The PDK used here is IHP SG13G2 with a modified .lib file: the timing, capacitance and power values were changed, while the .lef, .gds and wire RC files are unchanged. All results below are for the modified .lib, and differ from what the original PDK gives.

--- src/rtl/gain_stereo_sched.sv ---
// Shares one signed volume multiplier between left/right channels, popping input
// FIFOs in strict L,R order and pushing saturated results to the matching output FIFO.
module gain_stereo_sched #(
    parameter int DATA_SIZE = 32,
    parameter int VOL_WIDTH = 10,
    parameter int FRAC_BITS = 8
) (
    input  logic                 clock,
    input  logic                 reset,
    input  logic                 enable,
    input  logic [VOL_WIDTH-1:0] volume,
    input  logic                 left_in_empty,
    output logic                 left_in_rd_en,
    input  logic [DATA_SIZE-1:0] left_in_dout,
    input  logic                 right_in_empty,
    output logic                 right_in_rd_en,
    input  logic [DATA_SIZE-1:0] right_in_dout,
    input  logic                 left_out_full,
    output logic                 left_out_wr_en,
    output logic [DATA_SIZE-1:0] left_out_din,
    input  logic                 right_out_full,
    output logic                 right_out_wr_en,
    output logic [DATA_SIZE-1:0] right_out_din,
    output logic [31:0]          pair_count,
    output logic                 busy,
    output logic                 clipped
);

    localparam logic [1:0] IDLE   = 2'd0;
    localparam logic [1:0] WAIT_L = 2'd1;
    localparam logic [1:0] WAIT_R = 2'd2;
    localparam int PW = DATA_SIZE + VOL_WIDTH + 1;

    logic [1:0]           r_state, w_state_nxt;
    logic [VOL_WIDTH-1:0] r_vol_pair;
    logic                 r_s1_valid, r_s1_ch;
    logic [DATA_SIZE-1:0] r_s1_data;
    logic [VOL_WIDTH-1:0] r_s1_vol;
    logic                 r_s2_valid, r_s2_ch;
    logic [DATA_SIZE-1:0] r_s2_data;
    logic [31:0]          r_pair_count;
    logic                 r_clipped;

    logic                 w_dest_full, w_adv, w_issue_l, w_issue_r;
    logic signed [PW-1:0] w_prod, w_shift;
    logic                 w_ovf;
    logic [DATA_SIZE-1:0] w_sat;

    // S2 channel tag: 0 = left, 1 = right
    assign w_dest_full = r_s2_ch ? right_out_full : left_out_full;
    assign w_adv       = ~r_s2_valid | ~w_dest_full;
    assign w_issue_l   = (r_state == WAIT_L) & enable & ~left_in_empty & w_adv;
    assign w_issue_r   = (r_state == WAIT_R) & ~right_in_empty & w_adv;

    // Both operands extended to the full product width; the true product always fits.
    assign w_prod  = {{(VOL_WIDTH+1){r_s1_data[DATA_SIZE-1]}}, r_s1_data}
                   * {{DATA_SIZE{1'b0}}, 1'b0, r_s1_vol};
    assign w_shift = w_prod >>> FRAC_BITS;
    assign w_ovf   = ~(&w_shift[PW-1:DATA_SIZE-1]) & (|w_shift[PW-1:DATA_SIZE-1]);
    assign w_sat   = w_ovf ? (w_shift[PW-1] ? {1'b1, {(DATA_SIZE-1){1'b0}}}
                                            : {1'b0, {(DATA_SIZE-1){1'b1}}})
                           : w_shift[DATA_SIZE-1:0];

    always_comb begin
        w_state_nxt = r_state;
        case (r_state)
            IDLE:    if (enable) w_state_nxt = WAIT_L;
            WAIT_L: begin
                if (!enable)        w_state_nxt = IDLE;
                else if (w_issue_l) w_state_nxt = WAIT_R;
            end
            WAIT_R:  if (w_issue_r) w_state_nxt = enable ? WAIT_L : IDLE;
            default: w_state_nxt = IDLE;
        endcase
    end

    always_ff @(posedge clock or negedge reset) begin
        if (!reset) begin
            r_state      <= IDLE;
            r_vol_pair   <= '0;
            r_s1_valid   <= 1'b0;
            r_s1_ch      <= 1'b0;
            r_s1_data    <= '0;
            r_s1_vol     <= '0;
            r_s2_valid   <= 1'b0;
            r_s2_ch      <= 1'b0;
            r_s2_data    <= '0;
            r_pair_count <= '0;
            r_clipped    <= 1'b0;
        end else begin
            r_state <= w_state_nxt;
            if (w_issue_l) r_vol_pair   <= volume;
            if (w_issue_r) r_pair_count <= r_pair_count + 32'd1;
            if (w_adv) begin
                r_s2_valid <= r_s1_valid;
                r_s2_ch    <= r_s1_ch;
                if (r_s1_valid) begin
                    r_s2_data <= w_sat;
                    if (w_ovf) r_clipped <= 1'b1;
                end
                r_s1_valid <= w_issue_l | w_issue_r;
                r_s1_ch    <= w_issue_r;
                if (w_issue_l | w_issue_r) begin
                    r_s1_data <= w_issue_l ? left_in_dout : right_in_dout;
                    r_s1_vol  <= w_issue_l ? volume : r_vol_pair;
                end
            end
        end
    end

    assign left_in_rd_en   = w_issue_l;
    assign right_in_rd_en  = w_issue_r;
    assign left_out_wr_en  = r_s2_valid & ~r_s2_ch & ~left_out_full;
    assign right_out_wr_en = r_s2_valid &  r_s2_ch & ~right_out_full;
    assign left_out_din    = r_s2_data;
    assign right_out_din   = r_s2_data;
    assign pair_count      = r_pair_count;
    assign busy            = (r_state != IDLE) | r_s1_valid | r_s2_valid;
    assign clipped         = r_clipped;

endmodule

--- config.mk ---
export PLATFORM = ihp-sg13g2
export DESIGN_NAME = gain_stereo_sched
export DESIGN_NICKNAME = d
export VERILOG_FILES = /design/src/rtl/gain_stereo_sched.sv
export SDC_FILE = /design/constraint.sdc
export NUM_CORES = 1
export LEC_CHECK = 0
export ABC_AREA = 1
export BUFFER_PORTS_ARGS = -buffer_cell sg13g2_buf_2
export CAP_MARGIN = 10
export CORE_UTILIZATION = 35
export CTS_CLUSTER_DIAMETER = 120
export DETAILED_ROUTE_END_ITERATION = 12
export LIB_FILES = /design/modified/sg13g2_stdcell_typ_1p20V_25C.lib
export SLEW_MARGIN = 20
export SYNTH_ARGS = -nofsm -noshare
export SYNTH_HDL_FRONTEND = slang
export SYNTH_SLANG_ARGS = --single-unit
--- constraint.sdc ---
create_clock -name clock -period 10.2 [get_ports clock]
set_input_delay 1.02 -clock clock [delete_from_list [all_inputs] [get_ports clock]]
set_output_delay 1.02 -clock clock [all_outputs]
set_load 0.01 [all_outputs]
--- ihp-sg13g2_excerpts/config.mk ---
# Excerpt of ihp-sg13g2/config.mk
# The design's config.mk overrides what is set with ?=.
export DONT_USE_CELLS += \
sg13g2_lgcp_1 \
sg13g2_sighold \
sg13g2_slgcp_1 \
sg13g2_dfrbp_2
export CORE_MARGIN ?= 17.5
export PLACE_DENSITY ?= 0.65
export MIN_ROUTING_LAYER    ?= Metal2
export MAX_ROUTING_LAYER    ?= Metal5
--- ihp-sg13g2_excerpts/tech.lef ---
# Excerpt of ihp-sg13g2/lef/sg13g2_tech.lef
LAYER Metal1
  TYPE ROUTING ;
  DIRECTION HORIZONTAL ;
  PITCH 0.42 ;
  WIDTH 0.16 ;
END Metal1
LAYER Metal2
  TYPE ROUTING ;
  DIRECTION VERTICAL ;
  PITCH 0.48 ;
  WIDTH 0.20 ;
END Metal2
LAYER Metal3
  TYPE ROUTING ;
  DIRECTION HORIZONTAL ;
  PITCH 0.42 ;
  WIDTH 0.20 ;
END Metal3
LAYER Metal4
  TYPE ROUTING ;
  DIRECTION VERTICAL ;
  PITCH 0.48 ;
  WIDTH 0.20 ;
END Metal4
LAYER Metal5
  TYPE ROUTING ;
  DIRECTION HORIZONTAL ;
  PITCH 0.42 ;
  WIDTH 0.20 ;
END Metal5
# Excerpt of ihp-sg13g2/lef/sg13g2_stdcell.lef
SITE CoreSite
  CLASS CORE ;
  SIZE 0.48 BY 3.78 ;
END CoreSite
--- ihp-sg13g2_excerpts/setRC.tcl ---
# Excerpt of ihp-sg13g2/setRC.tcl
# Resistance in kohm and capacitance in pF, per um of wire. Final timing uses extracted values instead.
set_layer_rc -layer Metal2 -resistance 2.53519E-03 -capacitance 1.69121E-04
set_layer_rc -layer Metal3 -resistance 1.54329E-03 -capacitance 1.82832E-04
set_layer_rc -layer Metal4 -resistance 6.31424E-04 -capacitance 1.66454E-04
set_layer_rc -layer Metal5 -resistance 6.84051E-04 -capacitance 8.57431E-05
set_wire_rc -signal -resistance 2.07259E-03 -capacitance 1.73072E-04
set_wire_rc -clock -resistance 2.48603E-03 -capacitance 1.44812E-04
--- ihp-sg13g2_excerpts/modified/cells.lib ---
/* modified .lib: these are not the original PDK's values */
/* An excerpt, not the whole library; the values are the modified ones that the flow read. It holds,
   for a selection of cell families, the type with the most instances after synthesis of the first
   run. It also covers part of the worst setup path after layout of the first run. Delay tables are
   given for some arcs of that path, cut to the rows and columns near its slews and loads. The other
   tables are samples, cut to their first index points. Other cells, attributes and tables are
   omitted. */
/* /design/modified/sg13g2_stdcell_typ_1p20V_25C.lib (modified) */
library (sg13g2_stdcell_typ_1p20V_25C) {
  delay_model : table_lookup;
  capacitive_load_unit (1,pf);
  leakage_power_unit : "1pW";
  time_unit : "1ns";
  voltage_unit : "1V";
  nom_voltage : 1.2;
  power_lut_template (POWER_7x7ds1) {
    variable_1 : input_transition_time;
    variable_2 : total_output_net_capacitance;
  }
  lu_table_template (TIMING_DELAY_7x7ds1) {
    variable_1 : input_net_transition;
    variable_2 : total_output_net_capacitance;
  }
  power_lut_template (passive_POWER_7x1ds1) {
    variable_1 : input_transition_time;
  }
  cell (sg13g2_a21oi_1) {
    area : 9.072;
    cell_leakage_power : 93.8711;
    pin (Y) {
      direction : "output";
      function : "!((A1*A2)+B1)";
    }
    pin (A1) {
      direction : "input";
      capacitance : 0.00319476;
      rise_capacitance : 0.00316508;
      fall_capacitance : 0.00322444;
    }
    pin (A2) {
      direction : "input";
      capacitance : 0.00323246;
      rise_capacitance : 0.00328157;
      fall_capacitance : 0.00318335;
    }
    pin (B1) {
      direction : "input";
      capacitance : 0.00305099;
      rise_capacitance : 0.00312573;
      fall_capacitance : 0.00297626;
    }
  }
  cell (sg13g2_a21oi_2) {
    area : 14.5152;
    pin (Y) {
      direction : "output";
      function : "!((A1*A2)+B1)";
      timing () {
        related_pin : "A1";
        timing_sense : negative_unate;
        timing_type : combinational;
        cell_fall (TIMING_DELAY_7x7ds1) {
          index_1 ("0.174, 0.3294");
          index_2 ("0.001, 0.0468");
          values ( \
            "0.0734054, 0.193365", \
            "0.0945927, 0.246489" \
          );
        }
      }
    }
    pin (A1) {
      direction : "input";
      capacitance : 0.00616182;
      rise_capacitance : 0.0061036;
      fall_capacitance : 0.00622004;
    }
    pin (A2) {
      direction : "input";
      capacitance : 0.0064451;
      rise_capacitance : 0.00654164;
      fall_capacitance : 0.00634855;
    }
    pin (B1) {
      direction : "input";
      capacitance : 0.00597852;
      rise_capacitance : 0.00612855;
      fall_capacitance : 0.00582847;
    }
  }
  cell (sg13g2_and2_1) {
    area : 9.072;
    cell_leakage_power : 79.8138;
    pin (X) {
      direction : "output";
      function : "(A*B)";
      timing () {
        related_pin : "A";
        timing_sense : positive_unate;
        timing_type : combinational;
        cell_rise (TIMING_DELAY_7x7ds1) {
          index_1 ("0.0186, 0.0966, 0.174");
          index_2 ("0.001, 0.0234, 0.039");
          values ( \
            "0.078231, 0.159397, 0.210966", \
            "0.116215, 0.198529, 0.250009", \
            "0.141141, 0.22443, 0.276177" \
          );
        }
      }
    }
    pin (A) {
      direction : "input";
      capacitance : 0.00310192;
      rise_capacitance : 0.00310413;
      fall_capacitance : 0.0030997;
    }
    pin (B) {
      direction : "input";
      capacitance : 0.00309407;
      rise_capacitance : 0.00315919;
      fall_capacitance : 0.00302894;
    }
  }
  cell (sg13g2_buf_1) {
    area : 7.2576;
    cell_leakage_power : 66.1902;
    pin (X) {
      direction : "output";
      function : "A";
      timing () {
        related_pin : "A";
        timing_sense : positive_unate;
        timing_type : combinational;
        cell_rise (TIMING_DELAY_7x7ds1) {
          index_1 ("0.0186, 0.0966, 0.174, 0.3294");
          index_2 ("0.0234, 0.039, 0.0648");
          values ( \
            "0.107243, 0.147769, 0.214662", \
            "0.138782, 0.179374, 0.246162", \
            "0.158824, 0.199339, 0.266239", \
            "0.188515, 0.228953, 0.295551" \
          );
        }
      }
    }
    pin (A) {
      direction : "input";
      capacitance : 0.00285187;
      rise_capacitance : 0.00288884;
      fall_capacitance : 0.0028149;
    }
  }
  cell (sg13g2_dfrbpq_1) {
    area : 48.9888;
    cell_leakage_power : 347.151;
    pin (Q) {
      direction : "output";
      function : "IQ";
      timing () {
        related_pin : "CLK";
        timing_sense : non_unate;
        timing_type : rising_edge;
        cell_rise (TIMING_DELAY_7x7ds1) {
          index_1 ("0.0186, 0.0966, 0.174");
          index_2 ("0.0234, 0.039, 0.0648");
          values ( \
            "0.163951, 0.196005, 0.249189", \
            "0.192179, 0.224319, 0.277238", \
            "0.211085, 0.243217, 0.296127" \
          );
        }
      }
    }
    pin (CLK) {
      direction : "input";
      capacitance : 0.00268659;
      rise_capacitance : 0.00288027;
      fall_capacitance : 0.00246063;
      internal_power () {
        rise_power (passive_POWER_7x1ds1) {
          index_1 ("0.0186, 0.0966, 0.174");
          values ( \
            "0.00894791, 0.00863501, 0.00865639" \
          );
        }
      }
    }
    pin (D) {
      direction : "input";
      capacitance : 0.00137703;
      rise_capacitance : 0.00136724;
      fall_capacitance : 0.00138683;
    }
    pin (RESET_B) {
      direction : "input";
      capacitance : 0.00493406;
      rise_capacitance : 0.00494369;
      fall_capacitance : 0.00492603;
    }
    ff (IQ,IQN) {
      clear : "RESET_B'";
      clocked_on : "CLK";
      next_state : "D";
    }
  }
  cell (sg13g2_inv_1) {
    area : 5.4432;
    cell_leakage_power : 31.5016;
    pin (Y) {
      direction : "output";
      function : "!(A)";
      timing () {
        related_pin : "A";
        timing_sense : negative_unate;
        timing_type : combinational;
        cell_fall (TIMING_DELAY_7x7ds1) {
          index_1 ("0.174, 0.3294");
          index_2 ("0.001, 0.0234");
          values ( \
            "0.0438539, 0.132149", \
            "0.0556522, 0.176471" \
          );
        }
      }
    }
    pin (A) {
      direction : "input";
      capacitance : 0.00283878;
      rise_capacitance : 0.00289001;
      fall_capacitance : 0.00278755;
    }
  }
  cell (sg13g2_mux2_1) {
    area : 18.144;
    cell_leakage_power : 108.389;
    pin (X) {
      direction : "output";
      function : "(!S*A0)+(S*A1)";
      timing () {
        related_pin : "A0";
        timing_sense : positive_unate;
        timing_type : combinational;
        cell_rise (TIMING_DELAY_7x7ds1) {
          index_1 ("0.0186, 0.0966, 0.174");
          index_2 ("0.001, 0.0234, 0.039");
          values ( \
            "0.0598771, 0.1134, 0.147043", \
            "0.0867929, 0.140568, 0.174284", \
            "0.105109, 0.159561, 0.193385" \
          );
        }
      }
    }
    pin (A0) {
      direction : "input";
      capacitance : 0.00319763;
      rise_capacitance : 0.00324646;
      fall_capacitance : 0.00314879;
    }
    pin (A1) {
      direction : "input";
      capacitance : 0.0033173;
      rise_capacitance : 0.00336594;
      fall_capacitance : 0.00326867;
    }
    pin (S) {
      direction : "input";
      capacitance : 0.00580786;
      rise_capacitance : 0.00586108;
      fall_capacitance : 0.00575463;
    }
  }
  cell (sg13g2_nand2_1) {
    area : 7.2576;
    cell_leakage_power : 64.9965;
    pin (Y) {
      direction : "output";
      function : "!(A*B)";
      internal_power () {
        related_pin : "B";
        rise_power (POWER_7x7ds1) {
          index_1 ("0.0186, 0.0966, 0.174");
          index_2 ("0.001, 0.0234, 0.039");
          values ( \
            "0.00174552, 0.00187754, 0.00185545", \
            "0.00160901, 0.00175573, 0.00176038", \
            "0.00171311, 0.00170054, 0.00173375" \
          );
        }
      }
    }
    pin (A) {
      direction : "input";
      capacitance : 0.00406916;
      rise_capacitance : 0.00412797;
      fall_capacitance : 0.00401035;
    }
    pin (B) {
      direction : "input";
      capacitance : 0.00419915;
      rise_capacitance : 0.0043654;
      fall_capacitance : 0.00403288;
    }
  }
  cell (sg13g2_nand3_1) {
    area : 9.072;
    pin (Y) {
      direction : "output";
      function : "!(A*B*C)";
      timing () {
        related_pin : "B";
        timing_sense : negative_unate;
        timing_type : combinational;
        cell_fall (TIMING_DELAY_7x7ds1) {
          index_1 ("0.0966, 0.174");
          index_2 ("0.001, 0.0234, 0.039");
          values ( \
            "0.0753359, 0.211912, 0.300708", \
            "0.0916151, 0.24188, 0.332227" \
          );
        }
      }
    }
    pin (A) {
      direction : "input";
      capacitance : 0.00406048;
      rise_capacitance : 0.00411119;
      fall_capacitance : 0.00400976;
    }
    pin (B) {
      direction : "input";
      capacitance : 0.00424338;
      rise_capacitance : 0.00439202;
      fall_capacitance : 0.00409474;
    }
    pin (C) {
      direction : "input";
      capacitance : 0.00420063;
      rise_capacitance : 0.00437135;
      fall_capacitance : 0.00402991;
    }
  }
  cell (sg13g2_nor2_1) {
    area : 7.2576;
    cell_leakage_power : 60.5342;
    pin (Y) {
      direction : "output";
      function : "!(A+B)";
      timing () {
        related_pin : "A";
        timing_sense : negative_unate;
        timing_type : combinational;
        cell_rise (TIMING_DELAY_7x7ds1) {
          index_1 ("0.0186, 0.0966");
          index_2 ("0.001, 0.0234");
          values ( \
            "0.0469816, 0.193667", \
            "0.0734839, 0.228525" \
          );
        }
      }
    }
    pin (A) {
      direction : "input";
      capacitance : 0.00310149;
      rise_capacitance : 0.00307242;
      fall_capacitance : 0.00313056;
    }
    pin (B) {
      direction : "input";
      capacitance : 0.00297744;
      rise_capacitance : 0.00305263;
      fall_capacitance : 0.00290225;
    }
  }
  cell (sg13g2_o21ai_1) {
    area : 9.072;
    cell_leakage_power : 102.578;
    pin (Y) {
      direction : "output";
      function : "!((A1+A2)*B1)";
      timing () {
        related_pin : "A2";
        timing_sense : negative_unate;
        timing_type : combinational;
        cell_rise (TIMING_DELAY_7x7ds1) {
          index_1 ("0.0186, 0.0966");
          index_2 ("0.001, 0.0234");
          values ( \
            "0.064917, 0.240164", \
            "0.0975661, 0.279711" \
          );
        }
      }
    }
    pin (A1) {
      direction : "input";
      capacitance : 0.003911;
      rise_capacitance : 0.00401845;
      fall_capacitance : 0.00380355;
    }
    pin (A2) {
      direction : "input";
      capacitance : 0.0038751;
      rise_capacitance : 0.00409195;
      fall_capacitance : 0.00365825;
    }
    pin (B1) {
      direction : "input";
      capacitance : 0.00372317;
      rise_capacitance : 0.00382756;
      fall_capacitance : 0.00361878;
    }
  }
  cell (sg13g2_or2_1) {
    area : 9.072;
    cell_leakage_power : 50.5538;
    pin (X) {
      direction : "output";
      function : "(A+B)";
      timing () {
        related_pin : "A";
        timing_sense : positive_unate;
        timing_type : combinational;
        cell_rise (TIMING_DELAY_7x7ds1) {
          index_1 ("0.0186, 0.0966, 0.174");
          index_2 ("0.001, 0.0234, 0.039");
          values ( \
            "0.0614397, 0.133352, 0.180694", \
            "0.101948, 0.174431, 0.22183", \
            "0.128072, 0.201502, 0.248857" \
          );
        }
      }
    }
    pin (A) {
      direction : "input";
      capacitance : 0.00318469;
      rise_capacitance : 0.0031725;
      fall_capacitance : 0.00319687;
    }
    pin (B) {
      direction : "input";
      capacitance : 0.00296328;
      rise_capacitance : 0.00303016;
      fall_capacitance : 0.0028964;
    }
  }
  cell (sg13g2_xnor2_1) {
    area : 14.5152;
    cell_leakage_power : 157.761;
    pin (Y) {
      direction : "output";
      function : "!(A^B)";
      timing () {
        related_pin : "B";
        timing_sense : non_unate;
        timing_type : combinational;
        cell_rise (TIMING_DELAY_7x7ds1) {
          index_1 ("0.0186, 0.0966, 0.174");
          index_2 ("0.001, 0.0234, 0.039");
          values ( \
            "0.0452544, 0.173002, 0.259424", \
            "0.0724215, 0.207574, 0.294275", \
            "0.0894596, 0.240477, 0.328108" \
          );
        }
      }
      internal_power () {
        related_pin : "B";
        rise_power (POWER_7x7ds1) {
          index_1 ("0.0186, 0.0966");
          index_2 ("0.001, 0.0234, 0.039");
          values ( \
            "0.00572736, 0.00570355, 0.00557361", \
            "0.00548458, 0.00559809, 0.0055705" \
          );
        }
      }
    }
    pin (A) {
      direction : "input";
      capacitance : 0.00635262;
      rise_capacitance : 0.00639013;
      fall_capacitance : 0.00631512;
    }
    pin (B) {
      direction : "input";
      capacitance : 0.00574979;
      rise_capacitance : 0.00577386;
      fall_capacitance : 0.00572572;
    }
  }
}
The following results are with the modified .lib, not the original.
# Cells and area after synthesis of the first run, for the excerpt's cell types
# synth_cells_by_type
lib_cell	count	total_area_um2
nand2_1	490	3556.2
xnor2_1	428	6212.5
inv_1	333	1812.6
nor2_1	324	2351.5
a21oi_1	287	2603.7
dfrbpq_1	123	6025.6
nand3_1	94	852.8
o21ai_1	94	852.8
buf_1	85	616.9
a21oi_2	34	493.5
and2_1	5	45.4
or2_1	3	27.2
mux2_1	1	18.1
other types (22)	514	6115.0
all cells	2815	31583.8

# Cell delays on the worst setup path of the routed design of the first run
# With extracted wires. A load is pins plus wire; the timer also models wire resistance, so a delay can differ from the table's value at that load.
# layout_path_start
path_type	reg2reg
launch_clk_at_ns	0.2907
# layout_arcs
lib_cell	pins	edge_in_out	wire_delay_in_ns	in_slew_ns	fanout	load_cap_pF	cell_delay_ns	t_out_ns
dfrbpq_1	CLK to Q	rise to rise	0.0000	0.0199	7	0.0635	0.2448	0.5355
buf_1	A to X	rise to rise	0.0024	0.1927	8	0.0517	0.2352	0.7731
buf_1	A to X	rise to rise	0.0014	0.2005	7	0.0467	0.2236	0.9980
buf_1	A to X	rise to rise	0.0013	0.1818	8	0.0536	0.2380	1.2374
buf_1	A to X	rise to rise	0.0015	0.2075	8	0.0469	0.2253	1.4642
inv_1	A to Y	rise to fall	0.0016	0.1825	2	0.0094	0.0782	1.5439
o21ai_1	A2 to Y	fall to rise	0.0000	0.0555	2	0.0088	0.1423	1.6862
o21ai_1	B1 to Y	rise to fall	0.0000	0.1344	1	0.0068	0.0986	1.7849
xnor2_1	B to Y	fall to rise	0.0001	0.0753	3	0.0125	0.1332	1.9182
buf_1	A to X	rise to rise	0.0000	0.1338	8	0.0383	0.1869	2.1051
xnor2_1	B to Y	rise to rise	0.0004	0.1503	2	0.0105	0.1465	2.2520
xnor2_1	B to Y	rise to rise	0.0001	0.1233	6	0.0371	0.2950	2.5471
[7 not listed]	n/a	n/a	n/a	n/a	n/a	n/a	n/a	n/a
nor2_1	B to Y	fall to rise	0.0002	0.1210	2	0.0135	0.1646	3.7663
nand3_1	B to Y	rise to fall	0.0001	0.1547	1	0.0038	0.1060	3.8724
nor2_1	A to Y	fall to rise	0.0000	0.0693	1	0.0048	0.0904	3.9628
nand2_1	B to Y	rise to fall	0.0000	0.0768	1	0.0073	0.0782	4.0411
a21oi_2	A1 to Y	fall to rise	0.0000	0.0647	4	0.0237	0.1153	4.1565
nand3_1	C to Y	rise to fall	0.0002	0.1144	1	0.0088	0.1294	4.2861
nand2_2	A to Y	fall to rise	0.0001	0.0925	6	0.0309	0.0911	4.3773
nand2_2	A to Y	rise to fall	0.0003	0.0800	2	0.0119	0.0683	4.4460
a21oi_2	A1 to Y	fall to rise	0.0001	0.0525	6	0.0378	0.1503	4.5963
buf_1	A to X	rise to rise	0.0002	0.1636	5	0.0325	0.1793	4.7759
buf_1	A to X	rise to rise	0.0011	0.1291	8	0.0613	0.2449	5.0218
a21oi_2	A1 to Y	rise to fall	0.0011	0.2360	1	0.0028	0.0870	5.1099
# layout_capture
arrival_time_ns	5.1100
t_required_ns	10.3966
setup_slack_ns	5.2866

The following results are with the modified .lib, not the original.
==> results of run 1 <==
==> cell usage after synthesis (6+ instances only) <==
library cell  count
buf_2            34
o21ai_1          94
a21oi_1         287
nand2_2          55
xor2_1          156
nand2_1         490
inv_1           333
a21oi_2          34
inv_2             6
a22oi_1          35
buf_1            85
xnor2_1         428
nor3_1           13
buf_4             6
buf_8            13
nor2b_1         123
nor2_1          324
nand2b_1         40
nand3_1          94
dfrbpq_1        123
==> metrics by stage <==
stage / std cells / setup slack (ns) / area (µm²) / utilization, %
2_1_floorplan: 2815 / 5.77 / 31600 / -
3_3_place_gp: 2992 / 5.21 / 32700 / 36.6
3_5_place_dp: 2992 / 5.19 / 32700 / 36.6
4_1_cts: 3046 / 5.27 / 35000 / 39.1
5_1_grt: 3046 / 4.73 / 35000 / 39.1
6_report: 3046 / 5.29 / 35000 / 39.1
==> cells by family after synthesis <==
| kind of cell | count (synthesis) | synth area share, % |
|---|---|---|
| AO/OA/AOI/OAI | 460 | 14.1 |
| XOR/XNOR | 584 | 26.8 |
| buffers and inverters | 484 | 10.7 |
| flip-flops | 123 | 19.1 |
| multiplexers | 1 | 0.0574 |
| AND/OR/NAND/NOR | 1163 | 29.2 |
==> metal layers <==
metal   vias up  share of wire [%]  global-route usage (%)
Metal4        6                2.3                  0.0602
Metal1     9235                  -                       -
Metal5        -              0.034                       0
Metal2     7124                 54                    18.2
Metal3      204                 44                    12.4
==> final cells by class <==
type,count,share of cell area (%)
Clock buffer,54,6.45
Inverter,340,5.33
Multi-Input combinational cell,2208,63.4
Sequential cell,123,17.2
Timing Repair Buffer,321,7.60
==> worst paths after layout <==
check	depth (start not counted)	slack, ns	end
worst min register to register	1	0.22	pair_count[31]
max in group asynchronous	7	7.79	r_s1_data[10]
worst max-delay path	30	5.29	left_out_din[5]
worst min-delay path	1	0.22	pair_count[31]
worst max register to register	30	5.29	left_out_din[5]
min in group asynchronous	1	0.92	pair_count[27]
==> registers in the layout, indices dropped and copies added (netlist names) <==
register and flops:
pair_count 32, r_s1_data 32, clipped 1, r_s1_valid 1, r_state 2, left_out_din 32, r_s1_vol 10, r_vol_pair 10
r_s1_ch 1, r_s2_ch 1, r_s2_valid 1
==> qor.txt, run 1 <==
Status: finished, violations left
Final WL: 64200 µm
Fillers: 5951
Die span in x: 335 µm
DRT antenna net count: 0
Root buffer cell: buf_16
FMAX: 204 MHz
Post-synth net total: 2896
Yosys warning count: 1
Number of port buffers: 182
Family with the most delay on the worst path: buffers and inverters
Post-Syn Area: 31600 µm²
Layout Nets: 3124
Die ar.: 112000 µm²
Area Growth Syn to Fin: 10.8%
Metal3 Routed Length: 28200 µm
HPWL Detailed: 54500 µm
RD Place Congestion: 0.495
Storage element area: 6030 µm²
Cts hold-fix bufs: 0
Postcts setup bufs: 0
GRT Overall Usage: 7.53%
Worst path max stage delay: 0.30 ns
Worst Hold Class: register to register
Wire length per cell: 21.1 µm
Final slew viol count: 0
Routed vias/inst: 5.44
Number of diodes: 0
Worst slew margin: 85.7%
RR Startpoint: r_s1_vol[4]
Slew at the pin with the worst max-slew slack: 0.359 ns
H-Tree Depth: 5
Avg Cell Area, Syn: 11.2 µm²
Drt first-iter violations: 726
Max stage delay cell, worst path: xnor2_1
Fin crit period: 4.91 ns
Most used cell, CP: buf_1
WP buf/inv: 8
Clock Latency Late Sink: 0.30 ns
RSZ-0062 raised after global routing: false
Core Footprint: 89600 µm²
Wl on Metal2: 34500 µm
Clock Skews: 0.00744 ns
CTS tree: done
Sequential-to-total area share from yosys stat: 19.1%
Failing checks: max-fanout violations
CP Capture Type: register
Post-synth cell types: 35
Total negative slack: 0 ns
Most frequent cells in the layout: nand2_1, xnor2_1, inv_1
Max-fanout violation count: 1
Number of global-route vias before repair: 16900
Worst Setup SP: r_s1_vol[4]
Share of layout cells above drive strength 1: 11.1%
Ys flop type: dfrbpq_1
Worst setup SP type: register
Area contributors post-synth: xnor2_1, dfrbpq_1, nand2_1
Crit-path max FO: 8
Post-synth top area share: 19.7%
DRT Pass-1 Iters: 6
Cell taking the most area after synthesis: xnor2_1
Cells after synthesis: 2815
HP Start: pair_count[31]
Largest net degree at the start of global routing: 17
Worst setup path class: register to register
First-pass GRT wire length: 103000 µm
Initial cell density of the core: 35.3%
CP Data Required Time: 10.40 ns
Max-cap violations: 0
Tcrit/Tclk final: 48.2%
Clock sink count: 123
DRC: 0
Final setup fails: 0
Clock buffer depth: 3
Worst EP arrival: 5.11 ns
Vert. Die Dim: 335 µm
Multi-input logic area: 22200 µm²
Final hold vios: 0
TritonCTS buffer count: 49
Overflow after GRT: 0
Clk slew on worst S/H paths: 0.02 ns
# rows: 79
Vias: 16600
Metal4 routed WL: 1490 µm
Io pins: 183
Post_cts resized: 0
Well Taps: 0
Yosys reg bits: 123
Most common cell after layout, fill and taps aside: nand2_1
Hold WS: 0.222 ns
Initial antenna violation count: 0
Power of run 1 is left out: the tool's default activity adds up to more than one toggle a clock period on the data nets, which glitch-free logic cannot reach.
==> inputs of run 2 (changes only) <==
==> constraint.sdc (replaced) <==
create_clock -name clock -period 4.45 [get_ports clock]
set_input_delay 0.445 -clock clock [delete_from_list [all_inputs] [get_ports clock]]
set_output_delay 0.445 -clock clock [all_outputs]
set_load 0.01 [all_outputs]
The following results are with the modified .lib, not the original.
==> qor.txt, run 2 (synthesized netlist as in run 1, its figures left out) <==
Final WL: 65500 µm (was 64200 µm)
CTS tree: done (unchanged)
Overflow after GRT: 0 (unchanged)
Final setup fails: 0 (unchanged)
Tcrit/Tclk final: 91.9% (was 48.2%)
Initial antenna violation count: 0 (unchanged)
Well Taps: 0 (unchanged)
Max stage delay cell, worst path: dfrbpq_1 (was xnor2_1)
Clock Latency Late Sink: 0.31 ns (was 0.30 ns)
DRT antenna net count: 0 (unchanged)
Worst setup path class: register to register (unchanged)
Max-cap violations: 0 (unchanged)
Number of port buffers: 182 (unchanged)
RSZ-0062 raised after global routing: true (was false)
Area Growth Syn to Fin: 13.8% (was 10.8%)
Root buffer cell: buf_16 (unchanged)
Metal3 Routed Length: 29300 µm (was 28200 µm)
Number of global-route vias before repair: 16900 (unchanged)
Status: finished, violations left (unchanged)
Clock Skews: 0.0187 ns (was 0.00744 ns)
Number of diodes: 0 (unchanged)
Clk slew on worst S/H paths: 0.02 ns (about the same)
FMAX: 245 MHz (was 204 MHz)
Drt first-iter violations: 679 (was 726)
# rows: 79 (unchanged)
Vias: 17000 (was 16600)
Share of layout cells above drive strength 1: 14.3% (was 11.1%)
Family with the most delay on the worst path: simple AND/OR/NAND/NOR gates (was buffers and inverters)
Fin crit period: 4.09 ns (was 4.91 ns)
Hold WS: 0.217 ns (was 0.222 ns)
DRC: 0 (unchanged)
Clock buffer depth: 3 (unchanged)
GRT Overall Usage: 7.62% (was 7.53%)
Worst path max stage delay: 0.22 ns (was 0.30 ns)
Most common cell after layout, fill and taps aside: nand2_1 (unchanged)
Final slew viol count: 0 (unchanged)
DRT Pass-1 Iters: 4 (was 6)
Layout Nets: 3188 (was 3124)
TritonCTS buffer count: 49 (unchanged)
Io pins: 183 (unchanged)
Core Footprint: 89600 µm² (unchanged)
Die span in x: 335 µm (unchanged)
Worst setup SP type: register (unchanged)
Initial cell density of the core: 35.3% (unchanged)
RD Place Congestion: 0.495 (about the same)
First-pass GRT wire length: 103000 µm (about the same)
R2r setup slk: 0.36 ns (was 5.29 ns)
Die ar.: 112000 µm² (unchanged)
Vert. Die Dim: 335 µm (unchanged)
Largest net degree at the start of global routing: 17 (unchanged)
Metal4 routed WL: 1520 µm (was 1490 µm)
Max-fanout violation count: 1 (unchanged)
Worst slew margin: 76.3% (was 85.7%)
H-Tree Depth: 5 (unchanged)
HPWL Detailed: 55200 µm (was 54500 µm)
Most frequent cells in the layout: nand2_1, xnor2_1, inv_1 (unchanged)
CP Capture Type: register (unchanged)
Wire length per cell: 21.1 µm (about the same)
Routed vias/inst: 5.46 (was 5.44)
WP buf/inv: 10 (was 8)
Worst EP arrival: 4.29 ns (was 5.11 ns)
Crit-path max FO: 8 (unchanged)
Wl on Metal2: 34700 µm (was 34500 µm)
Failing checks: max-fanout violations (unchanged)
Worst Hold Class: register to register (unchanged)
CP Data Required Time: 4.66 ns (was 10.40 ns)
Clock sink count: 123 (unchanged)
Final hold vios: 0 (unchanged)
Final core utilization: 40.1% (was 39.1%)
Slew at the pin with the worst max-slew slack: 0.594 ns (was 0.359 ns)
==> run 2: cell types whose count changed in the layout (fill, tap and decap cells not counted), moves of 10 or more <==
| cell | delta |
|---|---|
| buf_4 | +10 |
| dfrbpq_2 | +10 |
| dfrbpq_1 | -10 |
| nand2_2 | +13 |
| buf_1 | +10 |
| nor2_2 | +14 |
| nand2_1 | -13 |
| buf_2 | +35 |
| nor2_1 | -14 |
==> run 2: timing repair <==
| action | in CTS | in global routing |
|---|---|---|
| resized for setup | 0 | 101 |
| hold buffers | 0 | 0 |
| setup buffers | 0 | 44 |
| setup endpoints to repair | 0 | 34 |
==> run 2: final cells by class <==
cell class | count | area, µm²
Timing Repair Buffer | 385 | 3410
Clock buffer | 54 | 2260
Inverter | 340 | 1870
Sequential cell | 123 | 6040
Multi-Input combinational cell | 2208 | 22400
Fill cell | 5919 | 53600
==> run 2: stage by stage <==
stage               worst slack, ns  setup TNS [ns]  area, µm²  std cells
floorplan                     0.591               0      31600       2815
global placement             0.0831               0      33000       3013
detailed placement           0.0391               0      33000       3013
CTS                          0.0259               0      35200       3067
global route                -0.0379          -0.225      35900       3110
finish                        0.362               0      35900       3110
==> run 2: worst paths after layout <==
check / startpoint / end / depth (start not counted)
worst min-delay path: pair_count[31] / pair_count[31] / 1
worst max register to register: r_s1_vol[5] / left_out_din[26] / 35
worst min register to register: pair_count[31] / pair_count[31] / 1
worst max-delay path: r_s1_vol[5] / left_out_din[26] / 35
max in group asynchronous: reset / r_s1_data[12] / 5
min in group asynchronous: reset / pair_count[23] / 1
==> run 2: layer usage <==
metal / global-route usage [%] / vias up / part of all wire, %
Metal1: - / 9365 / -
Metal2: 18.1 / 7393 / 53
Metal3: 12.7 / 218 / 45
Metal4: 0.0903 / 0 / 2.3
Metal5: 0 / - / 0
==> run 2: worst register-to-register path: cells and delay by family, from the launching register on <==
family,cells,stage delay (ns)
simple gates,15,1.35
buf+inv,10,1.15
xor+xnor,7,1.03
compound gates,3,0.24
flops,1,0.22
Power of run 2 is left out for the same reason.
==> inputs of run 3 (changes only) <==
--- a/config.mk
+++ b/config.mk
@@ -11,6 +11,7 @@
 export CORE_UTILIZATION = 35
 export CTS_CLUSTER_DIAMETER = 120
 export DETAILED_ROUTE_END_ITERATION = 12
+export GPL_TIMING_DRIVEN = 0
 export LIB_FILES = /design/modified/sg13g2_stdcell_typ_1p20V_25C.lib
 export SLEW_MARGIN = 20
 export SYNTH_ARGS = -nofsm -noshare
==> constraint.sdc (replaced) <==
create_clock -name clock -period 4.45 [get_ports clock]
set_input_delay 0 -clock clock [delete_from_list [all_inputs] [get_ports clock]]
set_output_delay 0 -clock clock [all_outputs]
set_load 0.01 [all_outputs]
The following results are with the modified .lib, not the original.
==> qor.txt, run 3 (synthesized netlist as in run 1, its figures left out) <==
Status: finished, violations left (unchanged)
Number of diodes: 0 (unchanged)
Total negative slack: 0 ns (unchanged)
Worst Hold End: r_vol_pair[9] (was pair_count[31])
Clk slew on worst S/H paths: 0.02 ns (about the same)
Largest net degree at the start of global routing: 17 (unchanged)
Tcrit/Tclk final: 96.8% (was 91.9%)
Die ar.: 112000 µm² (unchanged)
GRT Overall Usage: 8.81% (was 7.62%)
RSZ-0062 raised after global routing: true (unchanged)
CP Capture Type: register (unchanged)
Max stage delay cell, worst path: xnor2_1 (was dfrbpq_1)
Fin crit period: 4.31 ns (was 4.09 ns)
Slew at the pin with the worst max-slew slack: 0.335 ns (was 0.594 ns)
Routed vias/inst: 5.52 (was 5.46)
RR Startpoint: r_s1_data[5] (was r_s1_vol[5])
Worst Setup SP: r_s1_data[5] (was r_s1_vol[5])
First-pass GRT wire length: 117000 µm (was 103000 µm)
Final hold vios: 0 (unchanged)
RD Place Congestion: 0.496 (was 0.495)
Vias: 18700 (was 17000)
HP Start: left_in_empty (was pair_count[31])
TritonCTS buffer count: 49 (unchanged)
Initial antenna violation count: 0 (unchanged)
GR peak layer: Metal2 (unchanged)
Worst-case reg-to-reg path depth: 47 (was 35)
Number of port buffers: 182 (unchanged)
Io pins: 183 (unchanged)
CP Data Required Time: 4.65 ns (was 4.66 ns)
Final slew viol count: 0 (unchanged)
Failing checks: max-fanout violations (unchanged)
GR Util Metal2: 21.9% (was 18.1%)
Max-fanout violation count: 1 (unchanged)
Vert. Die Dim: 335 µm (unchanged)
Most common cell after layout, fill and taps aside: nand2_1 (unchanged)
FMAX: 232 MHz (was 245 MHz)
Worst EP arrival: 4.51 ns (was 4.29 ns)
Worst Hold Class: primary input to register (was register to register)
Die span in x: 335 µm (unchanged)
Drt first-iter violations: 953 (was 679)
Grt Metal4 use: 0.267% (was 0.0903%)
Share of layout cells above drive strength 1: 15.7% (was 14.3%)
H-Tree Depth: 5 (unchanged)
Layout Nets: 3466 (was 3188)
Max-cap violations: 0 (unchanged)
Final setup fails: 0 (unchanged)
Worst path max stage delay: 0.18 ns (was 0.22 ns)
DRC: 0 (unchanged)
Clock buffer depth: 3 (unchanged)
# rows: 79 (unchanged)
R2r setup slk: 0.14 ns (was 0.36 ns)
Most used cell, CP: nand2_2
Well Taps: 0 (unchanged)
Clock Latency Late Sink: 0.30 ns (was 0.31 ns)
DRT Pass-1 Iters: 5 (was 4)
Crit-path max FO: 8 (unchanged)
Area Growth Syn to Fin: 25.9% (was 13.8%)
Routing usage on Metal3: 13.8% (was 12.7%)
Clock sink count: 123 (unchanged)
Overflow after GRT: 0 (unchanged)
Hold path cells: 7 (was 1)
Fillers: 5646 (was 5919)
Initial cell density of the core: 35.3% (unchanged)
Root buffer cell: buf_16 (unchanged)
Final WL: 76900 µm (was 65500 µm)
Reg2Reg Capture Point: left_out_din[21] (was left_out_din[26])
Number of global-route vias before repair: 18100 (was 16900)
CTS tree: done (unchanged)
Most frequent cells in the layout: nand2_1, xnor2_1, inv_1 (unchanged)
Worst slew margin: 86.6% (was 76.3%)
Core Footprint: 89600 µm² (unchanged)
Worst setup SP type: register (unchanged)
DRT antenna net count: 0 (unchanged)
HPWL Detailed: 62600 µm (was 55200 µm)
Wire length per cell: 22.7 µm (was 21.1 µm)
Worst setup path class: register to register (unchanged)
Clock Skews: 0.0107 ns (was 0.0187 ns)
==> run 3: changes by cell type in the layout (fill, tap and decap cells not counted), moves of 6 or more <==
cell           delta
nor2_1            -7
nor2_2            +7
dfrbpq_2          -6
dfrbpq_1          +6
dlygate4sd3_1    +80
nand2_1          -13
buf_2            +13
buf_1           +129
nand2_2          +13
buf_4            +19
buf_8            +23
buf_16           +11
==> run 3: critical path, delay by kind of cell, from the launching register on <==
| family | cells | cell delay, ns |
|---|---|---|
| flip-flops | 1 | 0.16 |
| XOR/XNOR | 10 | 1.50 |
| buffers and inverters | 6 | 0.58 |
| AND/OR/NAND/NOR | 29 | 1.86 |
| AO/OA/AOI/OAI | 2 | 0.12 |
==> run 3: through the flow <==
step | setup WS (ns) | hold WS, ns | util [%] | instances | area (µm²)
CTS | 0.00224 | 0.0792 | 42.8 | 3303 | 38300
global route | -0.229 | 0.104 | 44.4 | 3388 | 39800
global placement | -0.0155 | 0.174 | 37.1 | 2997 | 33200
finish | 0.142 | 0.149 | 44.4 | 3388 | 39800
floorplan | 0.731 | 0.0434 | - | 2815 | 31600
detailed placement | -0.663 | 0.176 | 38.1 | 3116 | 34100
==> run 3: layout make-up <==
type | count | area (µm²) | share of cell area [%]
plain buffers | 144 | 1650 | 4.14
clock buffers | 54 | 2260 | 5.68
inverters | 340 | 1870 | 4.70
multi-input cells | 2208 | 22500 | 56.5
flip-flops and latches | 123 | 6030 | 15.2
repair buffers | 519 | 5480 | 13.8
==> run 3: worst max path at each step <==
stage          cells after the start  slack, ns               end
2_1_floorplan                     44       0.73   left_out_din[1]
3_3_place_gp                      38      -0.02   left_out_din[1]
3_5_place_dp                      42      -0.66   left_out_din[4]
4_1_cts                           48      0.002   left_out_din[2]
5_1_grt                           45      -0.23  left_out_din[21]
6_report                          47       0.14  left_out_din[21]
==> run 3: what timing repair did <==
item	CTS	global route
hold buffers	80	0
hold endpoints to repair	59	0
endpoints found under the setup margin	32	37
resized for setup	80	121
setup buffers	53	85
pin swaps	44	144
==> run 3: routing by layer <==
| metal | vias to the layer above | part of all wire [%] | wire [µm] |
|---|---|---|---|
| Metal1 | 9926 | - | - |
| Metal2 | 8292 | 53 | 40600 |
| Metal3 | 483 | 42 | 32400 |
| Metal4 | 6 | 5.0 | 3820 |
| Metal5 | - | 0.031 | 24 |
Power of run 3 is left out for the same reason.
